File: src/rtl/vga_motion_ctrl.sv
// rtl/vga_motion_ctrl.sv - frame-synchronous bouncing-object motion controller
module vga_motion_ctrl #(
    parameter int H_ACTIVE   = 640,
    parameter int V_ACTIVE   = 480,
    parameter int OBJ_W      = 32,
    parameter int OBJ_H      = 32,
    parameter int X_INIT     = 304,
    parameter int Y_INIT     = 224,
    parameter int FRAME_LINE = V_ACTIVE
) (
    input  logic        clk,
    input  logic        rst,
    input  logic [11:0] h_counter,
    input  logic [11:0] v_counter,
    input  logic        run,
    input  logic        step,
    input  logic        recentre,
    input  logic [3:0]  speed_x,
    input  logic [3:0]  speed_y,
    output logic [11:0] obj_x,
    output logic [11:0] obj_y,
    output logic        dir_x,
    output logic        dir_y,
    output logic [15:0] frame_count,
    output logic        busy,
    output logic        update_done
);

    localparam logic [11:0] X_MAX   = 12'(H_ACTIVE - OBJ_W);
    localparam logic [11:0] Y_MAX   = 12'(V_ACTIVE - OBJ_H);
    localparam logic [11:0] X_START = 12'(X_INIT);
    localparam logic [11:0] Y_START = 12'(Y_INIT);
    localparam logic [11:0] EVT_LN  = 12'(FRAME_LINE);

    typedef enum logic [1:0] {IDLE, CALC_X, CALC_Y, COMMIT} state_t;

    state_t      state_q, state_d;
    logic [11:0] obj_x_q, obj_x_d, obj_y_q, obj_y_d;
    logic        dir_x_q, dir_x_d, dir_y_q, dir_y_d;
    logic [15:0] frame_count_q, frame_count_d;
    logic        busy_q, busy_d, update_done_q, update_done_d;
    logic        step_pend_q, step_pend_d, rc_pend_q, rc_pend_d;
    logic        mv_q, mv_d, ld_q, ld_d;
    logic [3:0]  spd_x_q, spd_x_d, spd_y_q, spd_y_d;
    logic [11:0] nx_q, nx_d, ny_q, ny_d;
    logic        ndx_q, ndx_d, ndy_q, ndy_d;
    logic        frame_evt;

    // Returns {new_dir, new_pos}; 13-bit sums keep the edge tests free of wrap.
    function automatic logic [12:0] axis_next(input logic [11:0] pos, input logic dir,
                                              input logic [3:0] spd, input logic [11:0] lim);
        logic [12:0] p13, s13, l13, sum;
        p13 = {1'b0, pos};
        s13 = {9'd0, spd};
        l13 = {1'b0, lim};
        sum = p13 + s13;
        axis_next = {dir, pos};
        if (spd != 4'd0) begin
            if (!dir) begin
                if (sum >= l13) axis_next = {1'b1, lim};
                else            axis_next = {1'b0, sum[11:0]};
            end else begin
                if (p13 <= s13) axis_next = {1'b0, 12'd0};
                else            axis_next = {1'b1, 12'(p13 - s13)};
            end
        end
    endfunction

    assign frame_evt = (h_counter == 12'd0) && (v_counter == EVT_LN);

    always_comb begin
        state_d       = state_q;
        obj_x_d       = obj_x_q;
        obj_y_d       = obj_y_q;
        dir_x_d       = dir_x_q;
        dir_y_d       = dir_y_q;
        frame_count_d = frame_count_q;
        mv_d          = mv_q;
        ld_d          = ld_q;
        spd_x_d       = spd_x_q;
        spd_y_d       = spd_y_q;
        nx_d          = nx_q;
        ny_d          = ny_q;
        ndx_d         = ndx_q;
        ndy_d         = ndy_q;
        update_done_d = 1'b0;
        // A pulse landing on the COMMIT cycle survives the clear and rolls into the next frame.
        step_pend_d   = step     | (step_pend_q & (state_q != COMMIT));
        rc_pend_d     = recentre | (rc_pend_q   & (state_q != COMMIT));

        case (state_q)
            IDLE: begin
                if (frame_evt) begin
                    state_d = CALC_X;
                    mv_d    = run | step_pend_q | step;
                    ld_d    = rc_pend_q | recentre;
                    spd_x_d = speed_x;
                    spd_y_d = speed_y;
                end
            end
            CALC_X: begin
                {ndx_d, nx_d} = axis_next(obj_x_q, dir_x_q, spd_x_q, X_MAX);
                state_d       = CALC_Y;
            end
            CALC_Y: begin
                {ndy_d, ny_d} = axis_next(obj_y_q, dir_y_q, spd_y_q, Y_MAX);
                state_d       = COMMIT;
            end
            COMMIT: begin
                if (ld_q) begin
                    obj_x_d = X_START;
                    obj_y_d = Y_START;
                    dir_x_d = 1'b0;
                    dir_y_d = 1'b0;
                end else if (mv_q) begin
                    obj_x_d = nx_q;
                    obj_y_d = ny_q;
                    dir_x_d = ndx_q;
                    dir_y_d = ndy_q;
                end
                frame_count_d = frame_count_q + 16'd1;
                update_done_d = 1'b1;
                state_d       = IDLE;
            end
            default: state_d = IDLE;
        endcase

        busy_d = (state_d != IDLE);
    end

    always_ff @(posedge clk or posedge rst) begin
        if (rst) begin
            state_q       <= IDLE;
            obj_x_q       <= X_START;
            obj_y_q       <= Y_START;
            dir_x_q       <= 1'b0;
            dir_y_q       <= 1'b0;
            frame_count_q <= 16'd0;
            busy_q        <= 1'b0;
            update_done_q <= 1'b0;
            step_pend_q   <= 1'b0;
            rc_pend_q     <= 1'b0;
            mv_q          <= 1'b0;
            ld_q          <= 1'b0;
            spd_x_q       <= 4'd0;
            spd_y_q       <= 4'd0;
            nx_q          <= 12'd0;
            ny_q          <= 12'd0;
            ndx_q         <= 1'b0;
            ndy_q         <= 1'b0;
        end else begin
            state_q       <= state_d;
            obj_x_q       <= obj_x_d;
            obj_y_q       <= obj_y_d;
            dir_x_q       <= dir_x_d;
            dir_y_q       <= dir_y_d;
            frame_count_q <= frame_count_d;
            busy_q        <= busy_d;
            update_done_q <= update_done_d;
            step_pend_q   <= step_pend_d;
            rc_pend_q     <= rc_pend_d;
            mv_q          <= mv_d;
            ld_q          <= ld_d;
            spd_x_q       <= spd_x_d;
            spd_y_q       <= spd_y_d;
            nx_q          <= nx_d;
            ny_q          <= ny_d;
            ndx_q         <= ndx_d;
            ndy_q         <= ndy_d;
        end
    end

    assign obj_x       = obj_x_q;
    assign obj_y       = obj_y_q;
    assign dir_x       = dir_x_q;
    assign dir_y       = dir_y_q;
    assign frame_count = frame_count_q;
    assign busy        = busy_q;
    assign update_done = update_done_q;

endmodule

File: config.mk
export PLATFORM = asap7
export DESIGN_NAME = vga_motion_ctrl
export DESIGN_NICKNAME = d
export VERILOG_FILES = /design/src/rtl/vga_motion_ctrl.sv
export SDC_FILE = /design/constraint.sdc
export NUM_CORES = 1
export LEC_CHECK = 0
export BUFFER_PORTS_ARGS = -buffer_cell BUFx2_ASAP7_75t_R
export CELL_PAD_IN_SITES_DETAIL_PLACEMENT = 1
export CELL_PAD_IN_SITES_GLOBAL_PLACEMENT = 1
export CORE_MARGIN = 2
export CORE_UTILIZATION = 47
export CORNER = BC
export CTS_BUF_LIST = BUFx8_ASAP7_75t_R BUFx16f_ASAP7_75t_R
export CTS_CLUSTER_SIZE = 10
export DETAILED_ROUTE_END_ITERATION = 7
export PLACE_DENSITY_LB_ADDON = 0.08
export SLEW_MARGIN = 20
export SYNTH_ARGS = -nofsm -noshare
export SYNTH_HDL_FRONTEND = slang
export SYNTH_SLANG_ARGS = --single-unit
File: constraint.sdc
# times in ps, capacitances in fF
create_clock -name clk -period 300 [get_ports clk]
set_clock_uncertainty 10 [all_clocks]
set_input_delay 15 -clock clk [delete_from_list [all_inputs] [get_ports clk]]
set_output_delay 15 -clock clk [all_outputs]
set_load 5 [all_outputs]
File: asap7_excerpts/config.mk
# Some lines of asap7/config.mk
# A value set with ?= is a default, which the design's own settings replace.
export DONT_USE_CELLS          = *x1p*_ASAP7* *xp*_ASAP7*
export DONT_USE_CELLS          += SDF* ICG*
export PLACE_DENSITY ?= 0.60
export MIN_ROUTING_LAYER       ?= M2
export MIN_CLK_ROUTING_LAYER   ?= M4
export MAX_ROUTING_LAYER       ?= M7
File: asap7_excerpts/tech.lef
# Some lines of asap7/lef/asap7_tech_1x_201209.lef
LAYER M2
  TYPE ROUTING ;
  DIRECTION HORIZONTAL ;
  WIDTH 0.018 ;
  PITCH 0.045 0.036 ;
END M2
LAYER M3
  TYPE ROUTING ;
  DIRECTION VERTICAL ;
  PITCH 0.036 ;
  WIDTH 0.018 ;
END M3
LAYER M4
  TYPE ROUTING ;
  DIRECTION HORIZONTAL ;
  PITCH 0.048 ;
  WIDTH 0.024 ;
END M4
LAYER M5
  TYPE ROUTING ;
  DIRECTION VERTICAL ;
  PITCH 0.048 ;
  WIDTH 0.024 ;
END M5
LAYER M6
  TYPE ROUTING ;
  DIRECTION HORIZONTAL ;
  PITCH 0.064 ;
  WIDTH 0.032 ;
END M6
LAYER M7
  TYPE ROUTING ;
  DIRECTION VERTICAL ;
  PITCH 0.064 ;
  WIDTH 0.032 ;
  TYPE ROUTING ;
  DIRECTION VERTICAL ;
END M7
# Some lines of asap7/lef/asap7sc7p5t_28_R_1x_220121a.lef
SITE asap7sc7p5t
  CLASS CORE ;
  SIZE 0.054 BY 0.270 ;
END asap7sc7p5t
File: asap7_excerpts/setRC.tcl
# Some lines of asap7/setRC.tcl
# kohm/um and fF/um, for estimates until the routed wires are extracted.
set_layer_rc -layer M2 -resistance 4.62311E-02 -capacitance 1.84542E-01
set_layer_rc -layer M3 -resistance 3.63251E-02 -capacitance 1.53955E-01
set_layer_rc -layer M4 -resistance 2.03083E-02 -capacitance 1.89434E-01
set_layer_rc -layer M5 -resistance 1.93005E-02 -capacitance 1.71593E-01
set_layer_rc -layer M6 -resistance 1.18619E-02 -capacitance 1.76146E-01
set_layer_rc -layer M7 -resistance 1.25311E-02 -capacitance 1.47030E-01
set_wire_rc -signal -resistance 3.23151E-02 -capacitance 1.73323E-01
set_wire_rc -clock -resistance 5.13971E-02 -capacitance 1.44549E-01
File: asap7_excerpts/cells.lib
/* Parts of the Liberty data used for synthesis and timing (excerpt, values as in the source). It
   holds, for a selection of cell families, the type with the most instances after synthesis. Some
   cells of the worst setup path after synthesis are included. Some of that path's arcs have their
   delay table, with only the index points near the path's slews and loads. Where several tables fit
   an arc's edges, the slowest sets its delay; tables that set no delay on this path are left out.
   All files have the units and conditions of the first. Other cells, attributes and tables are
   omitted. */
/* asap7/lib/NLDM/asap7sc7p5t_AO_RVT_FF_nldm_211120.lib.gz */
library (asap7sc7p5t_AO_RVT_FF_nldm_211120) {
  delay_model : table_lookup;
  capacitive_load_unit (1,ff);
  leakage_power_unit : "1pW";
  time_unit : "1ps";
  voltage_unit : "1V";
  nom_temperature : 0;
  nom_voltage : 0.77;
  operating_conditions (PVT_0P77V_0C) {
    process : 1;
    temperature : 0;
    voltage : 0.77;
  }
  lu_table_template (delay_template_7x7_x1) {
    variable_1 : input_net_transition;
    variable_2 : total_output_net_capacitance;
  }
  cell (AO21x1_ASAP7_75t_R) {
    area : 0.08748;
    leakage_power () {
      value : 82.0151;
    }
    pin (Y) {
      direction : output;
      function : "(A1 * A2) + (B)";
    }
    pin (A1) {
      direction : input;
      capacitance : 0.620008;
    }
    pin (A2) {
      direction : input;
      capacitance : 0.634173;
    }
    pin (B) {
      direction : input;
      capacitance : 0.634463;
    }
  }
  cell (AO221x1_ASAP7_75t_R) {
    area : 0.1458;
    pin (Y) {
      direction : output;
      function : "(A1 * A2) + (B1 * B2) + (C)";
      timing () {
        related_pin : "A2";
        timing_sense : positive_unate;
        timing_type : combinational;
        when : "(A1 * !B1 * !B2 * !C)";
        cell_rise (delay_template_7x7_x1) {
          index_1 ("5, 10, 20");
          index_2 ("0.72, 1.44, 2.88");
          values ( \
            "19.7361, 22.3034, 26.6844", \
            "20.6938, 23.2567, 27.6454", \
            "22.6326, 25.187, 29.551" \
          );
        }
      }
    }
    pin (A1) {
      direction : input;
      capacitance : 0.524398;
    }
    pin (A2) {
      direction : input;
      capacitance : 0.490212;
    }
    pin (B1) {
      direction : input;
      capacitance : 0.570435;
    }
    pin (B2) {
      direction : input;
      capacitance : 0.537586;
    }
    pin (C) {
      direction : input;
      capacitance : 0.534412;
    }
  }
}
/* asap7/lib/NLDM/asap7sc7p5t_INVBUF_RVT_FF_nldm_220122.lib.gz */
library (asap7sc7p5t_INVBUF_RVT_FF_nldm_211120) {
  cell (INVx1_ASAP7_75t_R) {
    area : 0.04374;
    leakage_power () {
      value : 32.6162;
    }
    pin (Y) {
      direction : output;
      function : "!A";
    }
    pin (A) {
      direction : input;
      capacitance : 0.683716;
    }
  }
}
/* asap7/lib/NLDM/asap7sc7p5t_OA_RVT_FF_nldm_211120.lib.gz */
library (asap7sc7p5t_OA_RVT_FF_nldm_211120) {
  lu_table_template (delay_template_7x7_x1) {
    variable_1 : input_net_transition;
    variable_2 : total_output_net_capacitance;
  }
  cell (OA211x2_ASAP7_75t_R) {
    area : 0.11664;
    pin (Y) {
      direction : output;
      function : "(A1 * B * C) + (A2 * B * C)";
      timing () {
        related_pin : "C";
        timing_sense : positive_unate;
        timing_type : combinational;
        when : "(A1 * !A2 * B)";
        cell_rise (delay_template_7x7_x1) {
          index_1 ("5, 10");
          index_2 ("1.44, 2.88");
          values ( \
            "20.1835, 23.0649", \
            "20.9652, 23.8461" \
          );
        }
      }
    }
    pin (A1) {
      direction : input;
      capacitance : 0.541166;
    }
    pin (A2) {
      direction : input;
      capacitance : 0.570419;
    }
    pin (B) {
      direction : input;
      capacitance : 0.437017;
    }
    pin (C) {
      direction : input;
      capacitance : 0.447261;
    }
  }
}
/* asap7/lib/NLDM/asap7sc7p5t_SIMPLE_RVT_FF_nldm_211120.lib.gz */
library (asap7sc7p5t_SIMPLE_RVT_FF_nldm_250407) {
  lu_table_template (delay_template_7x7) {
    variable_1 : input_net_transition;
    variable_2 : total_output_net_capacitance;
  }
  cell (AND3x1_ASAP7_75t_R) {
    area : 0.08748;
    cell_leakage_power : 64.4823;
    leakage_power () {
      value : 64.4823;
    }
    pin (Y) {
      direction : output;
      function : "(A * B * C)";
    }
    pin (A) {
      direction : input;
      capacitance : 0.653322;
    }
    pin (B) {
      direction : input;
      capacitance : 0.612447;
    }
    pin (C) {
      direction : input;
      capacitance : 0.645417;
    }
  }
  cell (FAx1_ASAP7_75t_R) {
    area : 0.20412;
    pin (CON) {
      direction : output;
      function : "(!A * !B) + (!A * !CI) + (!B * !CI)";
      timing () {
        related_pin : "A";
        timing_sense : negative_unate;
        timing_type : combinational;
        when : "(!B * CI)";
        cell_fall (delay_template_7x7) {
          index_1 ("20, 40, 80");
          index_2 ("1.44, 2.88, 5.76");
          values ( \
            "17.4043, 23.3177, 35.0709", \
            "20.5431, 27.0434, 39.0475", \
            "25.0048, 32.6845, 46.1267" \
          );
        }
      }
    }
    pin (SN) {
      direction : output;
      function : "(A * B * !CI) + (A * !B * CI) + (!A * B * CI) + (!A * !B * !CI)";
    }
    pin (A) {
      direction : input;
      capacitance : 2.04328;
    }
    pin (B) {
      direction : input;
      capacitance : 2.24198;
    }
    pin (CI) {
      direction : input;
      capacitance : 1.65129;
    }
  }
  cell (OR5x1_ASAP7_75t_R) {
    area : 0.11664;
    pin (Y) {
      direction : output;
      function : "(A) + (B) + (C) + (D) + (E)";
      timing () {
        related_pin : "E";
        timing_sense : positive_unate;
        timing_type : combinational;
        cell_fall (delay_template_7x7) {
          index_1 ("5, 10, 20, 40");
          index_2 ("0.72, 1.44, 2.88, 5.76");
          values ( \
            "31.5083, 34.6834, 39.835, 48.3359", \
            "32.3439, 35.5111, 40.6736, 49.1681", \
            "33.7983, 36.968, 42.1233, 50.6051", \
            "36.176, 39.3605, 44.5211, 53.0345" \
          );
        }
      }
    }
    pin (A) {
      direction : input;
      capacitance : 0.56734;
    }
    pin (B) {
      direction : input;
      capacitance : 0.522478;
    }
    pin (C) {
      direction : input;
      capacitance : 0.520474;
    }
    pin (D) {
      direction : input;
      capacitance : 0.52088;
    }
    pin (E) {
      direction : input;
      capacitance : 0.561649;
    }
  }
  cell (XNOR2x2_ASAP7_75t_R) {
    area : 0.16038;
    cell_leakage_power : 154.365;
    leakage_power () {
      value : 154.365;
    }
    pin (Y) {
      direction : output;
      function : "(A * B) + (!A * !B)";
      timing () {
        related_pin : "B";
        timing_sense : non_unate;
        timing_type : combinational;
        cell_rise (delay_template_7x7) {
          index_1 ("10, 20");
          index_2 ("1.44, 2.88");
          values ( \
            "21.748, 24.0141", \
            "24.3823, 26.647" \
          );
        }
      }
    }
    pin (A) {
      direction : input;
      capacitance : 1.08224;
    }
    pin (B) {
      direction : input;
      capacitance : 1.01434;
    }
  }
}
/* asap7/lib/NLDM/asap7sc7p5t_SEQ_RVT_FF_nldm_220123.lib */
library (asap7sc7p5t_SEQ_RVT_FF_nldm_220123) {
  cell (DFFASRHQNx1_ASAP7_75t_R) {
    area : 0.37908;
    leakage_power () {
      value : 190.671;
    }
    pin (QN) {
      direction : output;
      function : "IQN";
    }
    pin (CLK) {
      direction : input;
      capacitance : 0.503152;
    }
    pin (D) {
      direction : input;
      capacitance : 0.623429;
    }
    pin (RESETN) {
      direction : input;
      capacitance : 0.802909;
    }
    pin (SETN) {
      direction : input;
      capacitance : 1.16446;
    }
    ff (IQN,IQNN) {
      clear : "!SETN";
      clocked_on : "CLK";
      next_state : "!D";
      preset : "!RESETN";
    }
  }
}
# --- Yosys cells after proc, flatten, opt, wreduce, memory -nomap -nowiden ---
# Index checks and enable logic that the tools add are counted.
word_totals:
  out_inout_bits: 44
  regBits: 84
  input_bits: 37
op_classes:
  muxes: 19
  n_lt_le_gt_ge: 4
  n_reduce_logical: 9
  bitwise_logic: 7
  n_eq_ne: 5
  add_sub_neg: 5
ops:
  columns: ["operator", "count"]
  rows:
  - ["13-bit two-way mux", 8]
  - ["12-bit two-way mux", 4]
  - ["12-bit by 4-bit adder with 13-bit output", 2]
  - ["12-bit by 4-bit less-or-equal comparator with 1-bit output", 2]
  - ["12-bit by 4-bit subtractor with 12-bit output", 2]
  - ["16-bit by 1-bit adder with 16-bit output, second input constant", 1]
  - ["13-bit by 10-bit greater-or-equal comparator with 1-bit output, second input constant", 1]
  - ["13-bit by 9-bit greater-or-equal comparator with 1-bit output, second input constant", 1]
  - ["12-bit by 9-bit equality test with 1-bit output, second input constant", 1]
  - ["12-bit zero test", 1]
  - ["2-bit one-hot mux with 4 select lines", 1]
  - ["4-bit nonzero test", 2]
  - ["1-bit two-way mux", 5]
  - ["1-bit OR", 5]
  - ["2-bit equality test, second input constant", 2]
  - ["2-bit AND reduction", 2]
  - ["2-bit nonzero test", 2]
  - ["1-bit AND", 2]
  - ["2-bit by 1-bit equality test with 1-bit output, second input constant", 1]
  - ["2-bit zero test", 1]
  - ["2-bit two-way mux", 1]
  - ["2-bit inequality test, second input constant", 1]
  - ["1-bit logical AND", 1]

# --- Longest topological paths before layout ---
depth:
  word_depth: 5
  mapped_depth: 9
  depth_no_buf: 9

# --- Least setup slack after synthesis ---
# No wires, ideal clock.
synth_path:
  path_type: "register -> register"
  start: "reg obj_x_q[1] (netlist: obj_x[1])"
  end: "reg nx_q[8]"
  t_required_ps: 275.2
  arrival_ps: 262.6
  setup_slack_ps: 12.7
  stages_incl_launch_ff: 9
  setup_ps: 14.8
  path_buffers: 0
  cell_sequence: "DFFASRHQNx1 > INVx1 > FAx1 > MAJx2 > MAJx2 > OR5x1 > XNOR2x2 > AO221x1 > OA211x2"
synth_between:
  elab_chain_len: 5
  word_cells_on_any_way: 8
  cone_classes: "add/sub: 2; order compare: 2; mux: 4"
synth_lines:
  columns: ["element", "line_no", "text"]
  rows:
  - ["start: declaration", "38", "logic [11:0] obj_x_q, obj_x_d, obj_y_q, obj_y_d;"]
  - ["start signal: assignment", "153", "obj_x_q <= obj_x_d;"]
  - ["12-bit by 4-bit adder with 13-bit output", "56", "sum = p13 + s13;"]
  - ["13-bit by 10-bit greater-or-equal comparator with 1-bit output", "60", "if (sum >= l13) axis_next = {1'b1, lim};"]
  - ["13-bit two-way mux", "60", null]
  - ["13-bit two-way mux *", "59", "if (!dir) begin"]
  - ["13-bit two-way mux *", "58", "if (spd != 4'd0) begin"]
  - ["end signal: assignment", "166", "nx_q <= nx_d;"]
  - ["end: declaration", "45", "logic [11:0] nx_q, nx_d, ny_q, ny_d;"]
# Every way passes the cells marked *; elsewhere a longest branch is shown, timed or not.
# A chain may end at the register's enable or synchronous reset.

# --- Final worst setup path ---
layout_path:
  start: "reg obj_x_q[0] (netlist: obj_x[0])"
  end: "reg nx_q[8]"
# The elaborated chain is that of the path after synthesis.

# --- Cells and area after synthesis, for the excerpt's cell types ---
synth_cells_by_type:
  columns: ["cell", "count", "area_um2"]
  rows:
  - ["DFFASRHQNx1", 84, 31.843]
  - ["INVx1", 82, 3.587]
  - ["AO21x1", 34, 2.974]
  - ["XNOR2x2", 32, 5.132]
  - ["AND3x1", 32, 2.799]
  - ["AO221x1", 15, 2.187]
  - ["OA211x2", 11, 1.283]
  - ["OR5x1", 8, 0.933]
  - ["FAx1", 7, 1.429]
  - ["types not in the excerpt (29)", 246, 25.282]
  - ["all cells", 551, 77.449]

# --- Worst setup path after synthesis, arc by arc ---
# No wires, ideal clock.
synth_path_start:
  path_type: "register -> register"
  launch_clk_at_ps: 0.0
synth_path_arcs:
  columns: ["cell", "arc", "edges", "in_slew_ps", "fanout", "output_load_fF", "cell_delay_ps", "t_out_ps"]
  rows:
  - ["DFFASRHQNx1", "CLK->QN", "rise->fall", 0.0, 4, 4.46, 50.5, 50.5]
  - ["INVx1", "A->Y", "fall->rise", 34.3, 3, 7.66, 33.7, 84.2]
  - ["FAx1", "A->CON", "rise->fall", 50.6, 2, 2.73, 27.8, 112.0]
  - ["MAJx2", "C->Y", "fall->fall", 39.9, 2, 1.73, 27.7, 139.7]
  - ["MAJx2", "C->Y", "fall->fall", 9.8, 4, 3.47, 24.2, 163.9]
  - ["OR5x1", "E->Y", "fall->fall", 13.9, 2, 2.00, 38.1, 201.9]
  - ["XNOR2x2", "B->Y", "fall->rise", 18.3, 1, 0.49, 22.4, 224.4]
  - ["AO221x1", "A2->Y", "rise->rise", 6.8, 1, 0.45, 19.1, 243.5]
  - ["OA211x2", "C->Y", "rise->rise", 8.2, 1, 0.62, 19.1, 262.6]
synth_path_end:
  arrival_ps: 262.6
  t_required_ps: 275.2
  setup_slack_ps: 12.7

==> impl_results.html <==
<table>
<tr><th>Metric</th><th>Value</th></tr>
<tr><th colspan="2">STA</th></tr>
<tr><td>Worst-margin pin slew</td><td>approximately 100 ps</td></tr>
<tr><td>Number of max-slew violations in the final report</td><td>0</td></tr>
<tr><td>Unrepaired setup endpoints after global routing</td><td>no</td></tr>
<tr><td>Shortest period the worst path allows</td><td>around 280 ps</td></tr>
<tr><td>Final count of hold timing violations</td><td>0</td></tr>
<tr><td>Period utilization</td><td>0.9300</td></tr>
<tr><td>Accumulated negative setup slack</td><td>0 ps</td></tr>
<tr><td>FMAX</td><td>around 3600 MHz</td></tr>
<tr><td>Slew headroom</td><td>0.6801</td></tr>
<tr><td>Total setup violations reported at the end of the flow</td><td>0</td></tr>
<tr><th colspan="2">Clock network</th></tr>
<tr><td>Clock sink total</td><td>84</td></tr>
<tr><td>Clock tree from TritonCTS</td><td>done</td></tr>
<tr><td>Clock tree buffer depth</td><td>2</td></tr>
<tr><td>CTS H-tree lvls</td><td>3</td></tr>
<tr><td>CTS-repair resized insts</td><td>0</td></tr>
<tr><td>Hold bufs inserted after CTS</td><td>31</td></tr>
<tr><td>CTS Buf Count</td><td>9</td></tr>
<tr><td>Clock Root Buffer</td><td>BUFx8_ASAP7_75t_R</td></tr>
<tr><td>Post-CTS setup buffer count</td><td>0</td></tr>
<tr><td>Clock transition at path regs</td><td>~15 ps</td></tr>
<tr><td>Insertion delay of the later-clocked pin in the worst-skew pair</td><td>43 ps</td></tr>
<tr><th colspan="2">Critical path</th></tr>
<tr><td>Highest-delay cell along the critical path</td><td>DFFASRHQNx1_ASAP7_75t_R</td></tr>
<tr><td>Maximum net fanout on the critical path</td><td>5</td></tr>
<tr><td>Sort of element at the end of the critical path</td><td>register</td></tr>
<tr><td>Cell occurring most often along the worst timing path</td><td>MAJx2_ASAP7_75t_R</td></tr>
<tr><td>Arrival time worst endpoint</td><td>297 ps</td></tr>
<tr><td>Element type at the critical path start</td><td>register</td></tr>
<tr><td>Gate family responsible for the most delay along the worst path</td><td>adder cells</td></tr>
<tr><td>Worst Path Class, Setup</td><td>reg2reg</td></tr>
<tr><td>Crit path buffers/inverters</td><td>0</td></tr>
<tr><td>Sequence of cells on the critical path</td><td>NOR2x1 &gt; FAx1 &gt; MAJx2 &gt; MAJx2 &gt; OR5x1 &gt; XNOR2x2 &gt; AO221x1 &gt; OA211x2</td></tr>
<tr><td>Required arrival time at the worst endpoint</td><td>roughly 320 ps</td></tr>
<tr><td>Crit path largest cell delay</td><td>between 50 and 60 ps</td></tr>
<tr><th colspan="2">Place</th></tr>
<tr><td>Port Buffer Count</td><td>80</td></tr>
<tr><td>Detailed placement HPWL</td><td>1.429 mm</td></tr>
<tr><td>Cell total after placement</td><td>795</td></tr>
<tr><td>Global placer's final weighted congestion</td><td>0.5775</td></tr>
<tr><th colspan="2">Die</th></tr>
<tr><td>Placeable core region</td><td>~160 µm²</td></tr>
<tr><td>Initial core utilization</td><td>0.4893</td></tr>
<tr><td>Overall die height</td><td>roughly 17 µm</td></tr>
<tr><td>Top-Level Pins</td><td>a little over 80</td></tr>
<tr><td>Die Area</td><td>about 280 µm²</td></tr>
<tr><td>Die extent in x</td><td>roughly 17 µm</td></tr>
<tr><td>Standard-cell row count</td><td>46</td></tr>
<tr><th colspan="2">Yosys</th></tr>
<tr><td>Cell count after synthesis</td><td>between 500 and 600</td></tr>
<tr><td>Yosys warnings</td><td>1</td></tr>
<tr><td>Most area-hungry cell type in the Yosys netlist</td><td>DFFASRHQNx1_ASAP7_75t_R</td></tr>
<tr><td>Avg Inst Size Synth</td><td>between 0.1 and 0.15 µm²</td></tr>
<tr><td>Share of the synthesized area in the top cell type</td><td>0.4111</td></tr>
<tr><td>Post-synthesis instance area</td><td>~77 µm²</td></tr>
<tr><td>Post-synthesis register bit count</td><td>84</td></tr>
<tr><td>Count of distinct cell types in the synthesized netlist</td><td>38</td></tr>
<tr><td>Largest cells by area after synthesis</td><td>DFFASRHQNx1_ASAP7_75t_R, XNOR2x2_ASAP7_75t_R, INVx1_ASAP7_75t_R</td></tr>
<tr><td>Sequential-to-total area share from yosys stat</td><td>0.4111</td></tr>
<tr><th colspan="2">Flow run</th></tr>
<tr><td>Number of violations of the max-capacitance limit</td><td>0</td></tr>
<tr><th colspan="2">Global routing</th></tr>
<tr><td>All-layer global routing usage</td><td>0.08060</td></tr>
<tr><td>Pin count of the biggest net entering global routing</td><td>38</td></tr>
<tr><td>Vias in the first global route</td><td>about 5700</td></tr>
<tr><td>Global-route congestion overflow total</td><td>0</td></tr>
<tr><td>Wire length of the first global-routing pass</td><td>about 3.0 mm</td></tr>
<tr><th colspan="2">Final layout</th></tr>
<tr><td>Non-filler cells, final</td><td>842</td></tr>
<tr><td>Area growth from synthesis to layout</td><td>21.03%</td></tr>
<tr><td>Final nets</td><td>789</td></tr>
<tr><td>Most frequent standard cell in the layout excluding fill and tap cells</td><td>BUFx2_ASAP7_75t_R</td></tr>
<tr><td>ANT cells</td><td>0</td></tr>
<tr><td>Leading cell types in the layout, fill and taps excluded</td><td>BUFx2_ASAP7_75t_R, DFFASRHQNx1_ASAP7_75t_R, TIEHIx1_ASAP7_75t_R</td></tr>
<tr><td>Ratio of cells with drive above 1 in the final layout</td><td>0.3640</td></tr>
<tr><td>Share of the core filled with cells in the final layout</td><td>0.5922</td></tr>
<tr><th colspan="2">Routing</th></tr>
<tr><td>Drt total wl</td><td>approximately 1.9 mm</td></tr>
<tr><td>Average detailed-routed wire length per instance</td><td>2.220 µm</td></tr>
<tr><td>Drt first pass iters</td><td>4</td></tr>
<tr><td>Total number of vias</td><td>5814</td></tr>
<tr><td>Antenna Nets Post-Route</td><td>0</td></tr>
<tr><td>DRC violation total after the first TritonRoute iteration</td><td>between 100 and 150</td></tr>
<tr><td>Number of remaining DRC errors</td><td>0</td></tr>
<tr><td>Drt via density</td><td>about 6.9</td></tr>
<tr><th colspan="2">Status</th></tr>
<tr><td>Run status</td><td>finished, final reports clean</td></tr>
<tr><th colspan="2">Pwr</th></tr>
<tr><td>Peak supply drop</td><td>between 4 and 5 mV</td></tr>
<tr><td>Power per unit of standard cell area</td><td>approximately 13000 nW/µm²</td></tr>
<tr><td>Comb power frac</td><td>0.349</td></tr>
<tr><td>Total chip power</td><td>1.213 mW</td></tr>
<tr><td>Leakage power</td><td>53.81 nW</td></tr>
<tr><td>Internal</td><td>0.7675 mW</td></tr>
<tr><td>Clock power share</td><td>0.278</td></tr>
<tr><td>Total net switching power</td><td>0.4457 mW</td></tr>
<tr><td>Register share of total power</td><td>0.374</td></tr>
<tr><td>Switching Share</td><td>0.3674</td></tr>
<tr><th colspan="2">Min path</th></tr>
<tr><td>HP Class</td><td>in2reg</td></tr>
</table>
[worst register-to-register path: cells and delay by family (launching register included)]
kind | cells | stage delay [ps]
compound gates | 2 | 39
xor+xnor | 1 | 23
fa+ha+maj | 3 | 79
flops | 1 | 57
simple gates | 2 | 56
[per-stage QoR]
step	hold WS [ps]	setup slack (ps)	instance area, µm²
after CTS	0.06513	23.51	93.73
after global placement	19.34	29.51	89.14
final	1.692	21.01	93.73
after floorplan	6.314	12.66	81.08
after detailed placement	19.38	26.54	89.14
after global routing	0.4099	15.76	93.73
[layout make-up]
| cell class | instances | area, µm² |
|---|---|---|
| repair buffers | 132 | 10.05 |
| multi-input cells | 352 | 39.56 |
| well taps | 92 | 2.683 |
| fillers | 1203 | 64.55 |
| clock inverters | 5 | 0.4082 |
| clock buffers | 11 | 1.925 |
| inverters | 82 | 3.601 |
| tie cells | 84 | 3.674 |
| flip-flops and latches | 84 | 31.84 |
[logic make-up after synthesis]
family / share of synthesized area
simple gates: 0.1888
compound gates: 0.2107
xor+xnor: 0.08095
fa+ha+maj: 0.03031
other cells: 0.0005648
buf+inv: 0.07756
flops: 0.4111
[path summary, 6_finish.rpt]
check                            from              to  slack (ps)  cells after the start
max                          obj_x[0]         nx_q[8]          21                      8
max reg2reg                  obj_x[0]         nx_q[8]          21                      8
max in group asynchronous         rst        obj_y[7]         178                      5
min                        speed_y[1]      spd_y_q[1]           2                      4
min reg2reg                     ndx_q           ndx_q          28                      1
min in group asynchronous         rst  frame_count[2]           5                      4
[metal layers]
| metal | vias up | wire [µm] | track usage |
|---|---|---|---|
| M3 | 313 | 934 | 0.1655 |
| M6 | 0 | 0 | 0 |
| M4 | 39 | 229 | 0.03717 |
| M2 | 3300 | 675 | 0.1726 |
| M7 | - | 0 | 0 |
| M1 | 2162 | - | - |
| M5 | 0 | 29 | 0.01596 |
[power groups by stage]
stage / clock network [mW] / logic, mW / registers, mW
4_1_cts: 0.340 / 0.423 / 0.452
3_3_place_gp: 0 / 0.408 / 0.458
3_5_place_dp: 0 / 0.414 / 0.460
2_1_floorplan: 0 / 0.350 / 0.456
5_1_grt: 0.353 / 0.443 / 0.456
6_report: 0.337 / 0.423 / 0.453
[flip-flops by register name, indices dropped and copies added, names as in the netlist]
| signal | flops |
|---|---|
| dir_y | 1 |
| spd_y_q | 4 |
| rc_pend_q | 1 |
| mv_q | 1 |
| busy | 1 |
| obj_y | 12 |
| state_q | 2 |
| dir_x | 1 |
| ndy_q | 1 |
| nx_q | 12 |
| ld_q | 1 |
| spd_x_q | 4 |
| obj_x | 12 |
| ndx_q | 1 |
| update_done | 1 |
| frame_count | 16 |
| ny_q | 12 |
| step_pend_q | 1 |
[Yosys cell counts]
| cell | instances |
|---|---|
| XNOR2x2_ASAP7_75t_R | 32 |
| AO32x1_ASAP7_75t_R | 1 |
| AOI211x1_ASAP7_75t_R | 1 |
| OR4x1_ASAP7_75t_R | 8 |
| DFFASRHQNx1_ASAP7_75t_R | 84 |
| AOI22x1_ASAP7_75t_R | 1 |
| AO211x2_ASAP7_75t_R | 1 |
| OA22x2_ASAP7_75t_R | 3 |
| AO21x1_ASAP7_75t_R | 34 |
| XNOR2x1_ASAP7_75t_R | 1 |
| AOI21x1_ASAP7_75t_R | 11 |
| FAx1_ASAP7_75t_R | 7 |
| AND4x1_ASAP7_75t_R | 8 |
| XOR2x2_ASAP7_75t_R | 6 |
| BUFx3_ASAP7_75t_R | 1 |
| AND2x2_ASAP7_75t_R | 25 |
| OA31x2_ASAP7_75t_R | 1 |
| AOI221x1_ASAP7_75t_R | 3 |
| NOR3x1_ASAP7_75t_R | 3 |
| TIEHIx1_ASAP7_75t_R | 1 |
| AO31x2_ASAP7_75t_R | 1 |
| INVx1_ASAP7_75t_R | 82 |
| NOR2x1_ASAP7_75t_R | 9 |
| OR3x1_ASAP7_75t_R | 29 |
| BUFx6f_ASAP7_75t_R | 1 |
| BUFx2_ASAP7_75t_R | 30 |
| OAI22x1_ASAP7_75t_R | 3 |
| AO221x1_ASAP7_75t_R | 15 |
| OR5x1_ASAP7_75t_R | 8 |
| OA21x2_ASAP7_75t_R | 25 |
| OR2x2_ASAP7_75t_R | 12 |
| AO22x1_ASAP7_75t_R | 3 |
| NAND2x1_ASAP7_75t_R | 24 |
| OA211x2_ASAP7_75t_R | 11 |
| AND3x1_ASAP7_75t_R | 32 |
| AND5x1_ASAP7_75t_R | 1 |
| MAJx2_ASAP7_75t_R | 7 |
| OAI21x1_ASAP7_75t_R | 26 |
Power figures use the tool's default switching activity.
